===== src/rtl/uart_tx_fifo.sv =====
// Byte FIFO plus launch sequencer feeding a UART transmitter (IDLE/ARM/SEND).
// Optional CR insertion before each LF: define UART_TX_FIFO_CRLF_EN.
module uart_tx_fifo #(
    parameter int DEPTH       = 16,
    parameter int ARM_TIMEOUT = 8
) (
    input  logic                   clk,
    input  logic                   rst_n,
    input  logic                   wr_en,
    input  logic [7:0]             wr_data,
    output logic                   full,
    output logic                   empty,
    output logic [$clog2(DEPTH):0] level,
    output logic                   overflow,
    output logic                   tx_start,
    output logic [7:0]             tx_data,
    input  logic                   tx_busy
);

    localparam int AW = $clog2(DEPTH);
    localparam int LW = AW + 1;
    localparam int CW = (ARM_TIMEOUT > 1) ? $clog2(ARM_TIMEOUT) : 1;

    localparam logic [1:0] ST_IDLE = 2'd0;
    localparam logic [1:0] ST_ARM  = 2'd1;
    localparam logic [1:0] ST_SEND = 2'd2;

    logic [7:0]    mem [DEPTH];
    logic [AW-1:0] wr_ptr;
    logic [AW-1:0] rd_ptr;
    logic [1:0]    state;
    logic [CW-1:0] arm_cnt;

    logic          push;
    logic          launch;
    logic          pop;
    logic [7:0]    head;
    logic [7:0]    launch_data;
    logic [LW-1:0] level_next;

`ifdef UART_TX_FIFO_CRLF_EN
    logic cr_pending;
    logic insert_cr;
`endif

    // NOTE: every signal assigned in always_comb gets a default first, so no path can infer a latch.
    always_comb begin
        push        = wr_en && !full;
        launch      = (state == ST_IDLE) && !empty && !tx_busy;
        head        = mem[rd_ptr];
        pop         = launch;
        launch_data = head;
`ifdef UART_TX_FIFO_CRLF_EN
        insert_cr = (head == 8'h0A) && !cr_pending;
        if (insert_cr) begin
            pop         = 1'b0;
            launch_data = 8'h0D;
        end
`endif
        level_next = level;
        case ({push, pop})
            2'b10:   level_next = level + LW'(1);
            2'b01:   level_next = level - LW'(1);
            default: level_next = level;
        endcase
    end

    // NOTE: storage is not reset; the reset pointers make stale contents unreachable.
    always_ff @(posedge clk) begin
        if (push) begin
            mem[wr_ptr] <= wr_data;
        end
    end

    // NOTE: sequential state uses non-blocking assignments so every register samples pre-edge values.
    always_ff @(posedge clk) begin
        if (!rst_n) begin
            wr_ptr   <= '0;
            rd_ptr   <= '0;
            level    <= '0;
            full     <= 1'b0;
            empty    <= 1'b1;
            overflow <= 1'b0;
            tx_start <= 1'b0;
            tx_data  <= 8'h00;
            state    <= ST_IDLE;
            arm_cnt  <= '0;
        end else begin
            if (push) begin
                wr_ptr <= wr_ptr + AW'(1);
            end
            if (pop) begin
                rd_ptr <= rd_ptr + AW'(1);
            end
            level    <= level_next;
            // full tracks the new level so a back-to-back push is refused at once;
            // empty trails level by a cycle, giving the launch its two-edge latency.
            full     <= (level_next == LW'(DEPTH));
            empty    <= (level == '0);
            overflow <= wr_en && full;

            case (state)
                ST_IDLE: begin
                    tx_start <= 1'b0;
                    if (launch) begin
                        tx_data  <= launch_data;
                        tx_start <= 1'b1;
                        arm_cnt  <= '0;
                        state    <= ST_ARM;
                    end
                end
                ST_ARM: begin
                    tx_start <= 1'b0;
                    if (tx_busy) begin
                        arm_cnt <= '0;
                        state   <= ST_SEND;
                    end else if (arm_cnt == CW'(ARM_TIMEOUT - 1)) begin
                        // Transmitter never answered; the popped byte is abandoned.
                        arm_cnt <= '0;
                        state   <= ST_IDLE;
                    end else begin
                        arm_cnt <= arm_cnt + CW'(1);
                    end
                end
                ST_SEND: begin
                    tx_start <= 1'b0;
                    if (!tx_busy) begin
                        state <= ST_IDLE;
                    end
                end
                default: begin
                    tx_start <= 1'b0;
                    state    <= ST_IDLE;
                end
            endcase
        end
    end

`ifdef UART_TX_FIFO_CRLF_EN
    always_ff @(posedge clk) begin
        if (!rst_n) begin
            cr_pending <= 1'b0;
        end else if (launch && insert_cr) begin
            cr_pending <= 1'b1;
        end else if (pop) begin
            cr_pending <= 1'b0;
        end
    end
`endif

endmodule


===== config.mk =====
export PLATFORM = asap7
export DESIGN_NAME = uart_tx_fifo
export DESIGN_NICKNAME = d
export VERILOG_FILES = /design/src/rtl/uart_tx_fifo.sv
export SDC_FILE = /design/constraint.sdc
export NUM_CORES = 1
export LEC_CHECK = 0
export BUFFER_PORTS_ARGS = -buffer_cell BUFx2_ASAP7_75t_R
export CORE_ASPECT_RATIO = 1.2
export CORE_MARGIN = 1.5
export CORE_UTILIZATION = 35
export CORNER = TC
export DETAILED_ROUTE_END_ITERATION = 6
export PLACE_DENSITY_LB_ADDON = 0.15
export SLEW_MARGIN = 20
export SYNTH_ARGS = -nofsm -noshare
export SYNTH_HDL_FRONTEND = slang
export SYNTH_SLANG_ARGS = --single-unit

===== constraint.sdc =====
# times in ps, capacitances in fF
create_clock -name clk -period 580 [get_ports clk]
set_input_delay 58 -clock clk [delete_from_list [all_inputs] [get_ports clk]]
set_output_delay 58 -clock clk [all_outputs]
set_load 3 [all_outputs]

## Word level (Yosys, flattened, before mapping)

Memories as Yosys holds them, arrays and structs flattened. A register that Yosys moved wholly into a read port is not among the register bits.
Index checks and enable logic that the tools add are counted.

- Reduce and logical (&&, ||, !) cells: 15
- Multiplexer cells: 13
- Bitwise logic cells: 0
- Multipliers: 0
- Shift-type cells: 0
- Div/mod/pow operators: 0
- $lt $le $gt $ge: 0
- Add/sub/neg operators: 5
- Equality and inequality tests: 9

Operators with widths:

| operator | count |
|---|---|
| case mux 5 bit (2 select lines) | 1 |
| two-way mux 3 bit | 3 |
| adder 4 x 1 -> 4 bit (second input constant) | 2 |
| two-way mux 2 bit | 4 |
| case mux 2 bit (3 select lines) | 1 |
| case mux 3 bit (2 select lines) | 1 |
| AND reduction 2 bit | 3 |
| adder 5 x 1 -> 5 bit (second input constant) | 1 |
| equality test 5 bit (second input constant) | 1 |
| zero test 5 bit | 1 |
| subtractor 5 x 1 -> 5 bit (second input constant) | 1 |
| equality test 2 x 1 -> 1 bit (second input constant) | 2 |
| equality test 2 bit (second input constant) | 2 |
| logical AND 1 bit | 4 |
| zero test 1 bit | 4 |
| != test 2 bit (second input constant) | 2 |
| adder 3 x 1 -> 3 bit (second input constant) | 1 |
| equality test 3 bit (second input constant) | 1 |
| two-way mux 1 bit | 3 |
| != test 3 bit (second input constant) | 1 |
| AND reduction 3 bit | 1 |
| zero test 2 bit | 1 |
| nonzero test 2 bit | 1 |

- Latch bits: 0
- RAM bits: 128
- Output and inout port bits: 17
- ROM bits: 0
- Memories: 1
- Register bits after elaboration: 22

Memory list:

| name | words | width | rd ports | clocked after memory_dff | wr ports | line | text |
|---|---|---|---|---|---|---|---|
| mem | 16 | 8 | 1 | 1 | 1 | 28 | `logic [7:0] mem [DEPTH];` |

## Depth between registers and ports, before layout

Gate-level depths: netlist (run 1).

- Depth after elaboration: 6
- Gate-level depth with buffers: 9
- Gate-level depth less buffers: 9

## Worst setup path before layout (run 1)

Ideal clock, no wire load.

- Path kind: reg2reg
- From: reg full
- To: reg full
- Period minus slack after synthesis: 343.4 ps
- Path slack: 236.6 ps
- Stages on the path, launching flop included: 10
- Buffers on the path: 0
- Library setup time: 20.1 ps
- Arrival: 323.3 ps
- Path through: DFFHQNx1 -> NAND2x2 -> AND5x2 -> FAx1 -> INVx1 -> FAx1 -> INVx1 -> OR3x1 -> NOR2x1 -> OA211x2

- Longest elaborated chain between the ends: 5
- Elaborated cells on any way between the ends: 6

Ends and longest elaborated chain:

| element | line | text |
|---|---|---|
| start, declared | 11 | `output logic full,` |
| start signal, assigned | 98 | `full <= (level_next == LW'(DEPTH));` |
| zero test 1 bit * | 48 | `push = wr_en && !full;` |
| logical AND 1 bit * | 48 |  |
| equality test 2 x 1 -> 1 bit or equality test 2 bit (tied branches) | 61 | `case ({push, pop})` |
| case mux 5 bit (2 select lines) * | 61 |  |
| equality test 5 bit * | 98 |  |

Every way passes the cells marked *; elsewhere a longest branch is shown, timed or not.
A chain may end at the register's enable or synchronous reset.

## Final worst setup path (run 1)

Same ends and word-level chain as after synthesis.

==> impl_metrics.env, run 1 <==
export IMPL_outcome="finished, final reports clean"
export IMPL_hold_viol_final=0
export IMPL_synthTopCellsByCount="DFFHQNx1 (158), AO21x1 (125), NAND2x1 (77), NOR2x1 (70), OA21x2 (69)"
export IMPL_seq_area_frac_synth=0.426
export IMPL_power_frac_seq=0.441
export IMPL_route_m3_wl_um=1160
export IMPL_worst_pin_slew_ps=222
export IMPL_cts_sinks=158
export IMPL_synth_flop_cell="DFFHQNx1"
export IMPL_start_kind="flip-flop"
export IMPL_combPwrFrac=0.201
export IMPL_dieWidth_um=19.1
export IMPL_placed_area_um2=108
export IMPL_cts_tree="built"
export IMPL_crit_type="reg2reg"
export IMPL_pin_count=29
export IMPL_ctsHoldBuffers=2
export IMPL_arrival_ps=442
export IMPL_slew_violations=0
export IMPL_setup_viol=0
export IMPL_rsz0062_at_grt="false"
export IMPL_whs_endpoint="state[1]"
export IMPL_cts_made_buffers=17
export IMPL_power_density_nw_per_um2=8370
export IMPL_leakagePower_uw=0.108
export IMPL_grt_overflow=0
export IMPL_seqCellArea_um2=46.1
export IMPL_ys_top_cells_by_area="DFFHQNx1 (43%), AO21x1 (10%), OA21x2 (6.5%), NAND2x1 (6.2%), NOR2x1 (5.7%)"
export IMPL_cts_resized=0
export IMPL_r2r_end="full"
export IMPL_p_sw_frac=0.256
export IMPL_path_cells="NAND2x2 -> AND5x2 -> FAx1 -> INVx1 -> FAx1 -> INVx1 -> OR3x1 -> NOR2x1 -> OA211x2"
export IMPL_skew_ps=6.33
export IMPL_wl_m2_um=967
export IMPL_routed_wl_m4_um=141
export IMPL_initial_core_util=0.357
export IMPL_cts_root_buf="BUFx4"
export IMPL_synthToLayoutAreaGrowth_pct=5.39
export IMPL_synth_avg_cell_area_um2=0.135
export IMPL_holdPathStages=3
export IMPL_cp_slowest_cell="DFFHQNx1"
export IMPL_n_antenna_cell=0
export IMPL_multi_input_area_um2=53.4
export IMPL_reg2reg_depth=9
export IMPL_p_clk_frac=0.359
export IMPL_drtPass1Iterations=4
export IMPL_synth_cells=802
export IMPL_p_int_uw=710
export IMPL_cts_setup_buffers=0
export IMPL_cp_slowest_stage_delay_ps=66
export IMPL_dp_cells=908
export IMPL_die_y_um=22.3
export IMPL_cp_end_kind="flip-flop"
export IMPL_vias_per_cell=7.31
export IMPL_design_area_um2=114
export IMPL_critPathTopFamily="simple AND/OR/NAND/NOR gates"
export IMPL_cts_buffer_depth=2
export IMPL_peakVddDrop_mv=2.11
export IMPL_ys_ff_latch=158
export IMPL_drtIter0Drc=119
export IMPL_synth_warnings=1
export IMPL_synthArstFlopShare=0
export IMPL_grt_max_degree=77
export IMPL_hpwl_um=1510
export IMPL_drive_gt1_frac=0.313
export IMPL_synth_top_cell_area_share=0.426
export IMPL_dieArea_um2=424
export IMPL_rr_startpoint="full"
export IMPL_fin_crit_sh=0.632
export IMPL_cap_viol_max_count=0
export IMPL_h_tree_depth=4
export IMPL_cts_clk_slew_worst_paths_ps=18
export IMPL_cp_required_ps=655
export IMPL_ant_nets=0
export IMPL_netSwitchingPower_uw=245
export IMPL_grt_pass1_vias=6202
export IMPL_hp_class="in2reg"
export IMPL_min_period_ps=367
export IMPL_grt_usage=0.0656
export IMPL_synth_area_leader_cell="DFFHQNx1"
export IMPL_std_cell_rows=70
export IMPL_via_count=6878
export IMPL_syn_cell_area_um2=108
export IMPL_grt_first_pass_wirelength_um=3510
export IMPL_portBuffers=28
export IMPL_drc_errors=0
export IMPL_yosysMostFrequentCell="DFFHQNx1"
export IMPL_synthesis_nets=816
export IMPL_synth_cell_types=35
export IMPL_crit_buf_inv=2
export IMPL_tns_ps=0
export IMPL_cp_max_fo=8
export IMPL_hold_path_startpoint="tx_busy"
export IMPL_gp_congestion=0.552
export IMPL_finalNetCount=803
export IMPL_rrSetupSlack_ps=213
export IMPL_relSlewSlack=0.306
export IMPL_clk_latency_ps=86
export IMPL_fillers=1398
export IMPL_routedWlPerCell_um=2.44
export IMPL_fmax_ghz=2.73
export IMPL_drt_wl_total_um=2300
export IMPL_core_um2=303
export IMPL_fin_cells=941
logic make-up after synthesis:
family | count (synthesis) | synth area share
and+or+nand+nor | 263 | 0.226
AOI/OAI and AO/OA | 267 | 0.254
adders and majority gates | 2 | 0.00377
DFF | 158 | 0.426
buffers and inverters | 105 | 0.0808
xor gates and xnor gates | 7 | 0.0104
power groups by stage:
stage	sequential, uW	clock (uW)	combinational (uW)
CTS	421	346	193
global placement	431	0	191
detailed placement	431	0	192
floorplan	427	0	172
finish	421	342	192
global route	422	356	202
cells in the final DEF, fill, tap and decap left out, types with 7 or more instances in the layout:
cell | synthesis | layout
NAND2x1 | 77 | 77
AND2x2 | 68 | 68
BUFx10 | 0 | 18
DFFHQNx1 | 158 | 157
AO22x1 | 8 | 8
OA21x2 | 69 | 69
AND3x1 | 13 | 13
OA211x2 | 19 | 19
OAI21x1 | 8 | 8
BUFx2 | 29 | 32
AO32x1 | 9 | 9
AOI22x1 | 24 | 24
AO21x1 | 125 | 125
OR3x1 | 11 | 11
NOR2x1 | 70 | 70
INVx1 | 38 | 37
AND4x1 | 7 | 7
worst min-delay path, cell delays in order:
cell	delay (ps)
BUFx2	15
BUFx2	22
AND3x1	17
worst max-delay path by stage:
| stage | from | to | slack, ps | cells after the start |
|---|---|---|---|---|
| 2_1_floorplan | full | full | 237 | 9 |
| 3_3_place_gp | wr_en | full | 211 | 10 |
| 3_5_place_dp | wr_en | full | 202 | 10 |
| 4_1_cts | full | full | 216 | 9 |
| 5_1_grt | full | full | 200 | 9 |
| 6_report | full | full | 213 | 9 |
sequential cells by signal (all words and copies together) (netlist names):
register  count
tx_start      1
level         5
mem         128
state         2
tx_data       8
wr_ptr        4
rd_ptr        4
arm_cnt       3
overflow      1
full          1
empty         1
area by class of cell:
| class | count | area share |
|---|---|---|
| multi-input cells | 539 | 0.468 |
| flip-flops and latches | 158 | 0.404 |
| clock buffers | 27 | 0.0518 |
| well taps | 140 | 0.0358 |
| repair buffers | 31 | 0.0205 |
| inverters | 42 | 0.0169 |
| clock inverters | 4 | 0.00281 |
layer usage:
layer,GRT usage,up-vias,part of all wire
M1,-,2669,-
M2,0.153,3879,0.42
M3,0.133,304,0.50
M4,0.0183,26,0.061
M5,0.0142,0,0.015
M6,0,0,0
M7,0,-,0
metrics by stage:
step / power [uW] / util / hold WS (ps) / worst slack, ps
floorplan: 599 / - / 59.9 / 237
global placement: 622 / 0.355 / 64.5 / 211
detailed placement: 623 / 0.355 / 64.3 / 202
CTS: 960 / 0.376 / 9.04 / 216
global route: 980 / 0.376 / 6.63 / 200
finish: 955 / 0.376 / 12.3 / 213
No activity file was read; power rests on OpenSTA's default activity.
==> run 2, diff against run 1 <==
==> constraint.sdc (replaced) <==
# times in ps, capacitances in fF
create_clock -name clk -period 340 [get_ports clk]
set_input_delay 34 -clock clk [delete_from_list [all_inputs] [get_ports clk]]
set_output_delay 34 -clock clk [all_outputs]
set_load 3 [all_outputs]
==> impl_metrics.env, run 2 (synthesized netlist as in run 1, its figures left out) <==
export IMPL_via_count=6836
export IMPL_slew_violations=0
export IMPL_cap_viol_max_count=0
export IMPL_cp_depth=9
export IMPL_portBuffers=28
export IMPL_mostFrequentLayoutCell="DFFHQNx1"
export IMPL_synthToLayoutAreaGrowth_pct=7.42
export IMPL_start_kind="flip-flop"
export IMPL_power_frac_seq=0.454
export IMPL_hold_path_startpoint="rst_n"
export IMPL_ant_nets=0
export IMPL_pin_count=29
export IMPL_grt_overflow=0
export IMPL_cts_sinks=158
export IMPL_leakagePower_uw=0.112
export IMPL_cp_required_ps=416
export IMPL_cts_root_buf="BUFx4"
export IMPL_arrival_ps=397
export IMPL_min_period_ps=321
export IMPL_top_regs="mem (128), tx_data (8), level (5)"
export IMPL_std_cell_rows=70
export IMPL_routed_wl_m4_um=109
export IMPL_worst_pin_slew_ps=138
export IMPL_vias_per_cell=7.00
export IMPL_cp_slowest_cell="DFFHQNx1"
export IMPL_core_um2=303
export IMPL_routedWlPerCell_um=2.28
export IMPL_hpwl_um=1500
export IMPL_drive_gt1_frac=0.343
export IMPL_cts_buffer_depth=2
export IMPL_path_cells="NAND2x2 -> AND5x2 -> FAx1 -> INVx1 -> FAx1 -> INVx1 -> OR3x1 -> NOR2x1 -> OA211x2"
export IMPL_n_antenna_cell=0
export IMPL_netSwitchingPower_uw=411
export IMPL_largest_register_ff_count=128
export IMPL_p_sw_frac=0.261
export IMPL_crit_buf_inv=2
export IMPL_grt_usage=0.0641
export IMPL_total_power_uw=1580
export IMPL_p_int_uw=1170
export IMPL_peakVddDrop_mv=3.47
export IMPL_combPwrFrac=0.210
export IMPL_drtIter0Drc=142
export IMPL_clk_latency_ps=86
export IMPL_cp_end_kind="flip-flop"
export IMPL_rsz0062_at_grt="false"
export IMPL_cts_made_buffers=17
export IMPL_hp_class="in2reg"
export IMPL_startpoint="full"
export IMPL_fin_crit_sh=0.945
export IMPL_skew_ps=6.43
export IMPL_cts_clk_slew_worst_paths_ps=16
export IMPL_wl_m2_um=968
export IMPL_drc_errors=0
export IMPL_finalNetCount=838
export IMPL_grt_first_pass_wirelength_um=3440
export IMPL_cp_slowest_stage_delay_ps=61
export IMPL_grt_max_degree=37
export IMPL_cts_setup_buffers=0
export IMPL_rr_startpoint="full"
export IMPL_rrSetupSlack_ps=19
export IMPL_route_m3_wl_um=1120
export IMPL_die_y_um=22.3
export IMPL_hold_viol_final=0
export IMPL_crit_type="reg2reg"
export IMPL_p_clk_frac=0.336
export IMPL_cp_max_fo=3
export IMPL_crit_end="full"
export IMPL_initial_core_util=0.357
export IMPL_cts_tree="built"
export IMPL_drtPass1Iterations=3
export IMPL_holdPathStages=2
export IMPL_power_density_nw_per_um2=13600
export IMPL_outcome="finished, final reports clean"
export IMPL_relSlewSlack=0.568
export IMPL_dieArea_um2=424
export IMPL_drt_wl_total_um=2230
export IMPL_setup_viol=0
export IMPL_critPathTopFamily="simple AND/OR/NAND/NOR gates"
export IMPL_top_register="mem"
export IMPL_r2r_end="full"
export IMPL_final_cell_mix="DFFHQNx1 (157), AO21x1 (125), NAND2x1 (77)"
export IMPL_fmax_ghz=3.11
export IMPL_gp_congestion=0.536
export IMPL_reg2reg_depth=9
export IMPL_h_tree_depth=4
export IMPL_dieWidth_um=19.1
export IMPL_tns_ps=0
export IMPL_grt_pass1_vias=6319
-- run 2: cell count changes in the layout (fill, tap and decap cells not counted) --
cell / before / now
INVx5: 1 / 2
BUFx6f: 1 / 0
BUFx3: 0 / 24
BUFx2: 32 / 47
INVx6: 0 / 1
BUFx4f: 2 / 1
BUFx24: 4 / 2
INVx3: 4 / 3
-- run 2: repair_timing --
item | 4_1_cts | 5_1_grt
hold buffers | 6 | 8
resized for setup | 0 | 0
hold endpoints to repair | 10 | 39
-- run 2: worst min-delay path by stage --
stage,end
after floorplan,state[1]
after global placement,state[1]
after detailed placement,state[1]
after CTS,mem[0][3]
after global routing,overflow
final,state[1]
-- run 2: cell type report --
cell class | instances | area (um2)
Clock inverter | 5 | 0.467
Inverter | 42 | 1.92
Timing Repair Buffer | 66 | 5.16
Sequential cell | 158 | 46.1
Multi-Input combinational cell | 539 | 53.4
Clock buffer | 27 | 5.13
Fill cell | 1410 | 187
Tap cell | 140 | 4.08
-- run 2: power by group through the flow --
stage,clock (uW),combinational (uW),sequential [uW]
detailed placement,0,331,734
finish,530,331,716
global route,554,351,719
floorplan,0,293,729
CTS,536,334,716
global placement,0,329,733
-- run 2: per-stage QoR --
stage	cell area (um2)	utilization	setup slack [ps]	std cells	hold slack (ps)
final	116	0.384	18.7	977	4.25
after detailed placement	110	0.362	13.7	931	61.1
after floorplan	108	-	5.18	802	35.9
after global placement	110	0.362	21.5	931	60.5
after CTS	116	0.382	17.3	969	0.104
after global routing	116	0.384	2.90	977	0.423
-- run 2: layer usage --
metal  GRT usage  share of wire  up-vias
M4        0.0185          0.049       33
M7             0              0        -
M5        0.0132          0.014        0
M1             -              -     2740
M3         0.131           0.50      208
M2         0.148           0.43     3855
M6             0              0        0
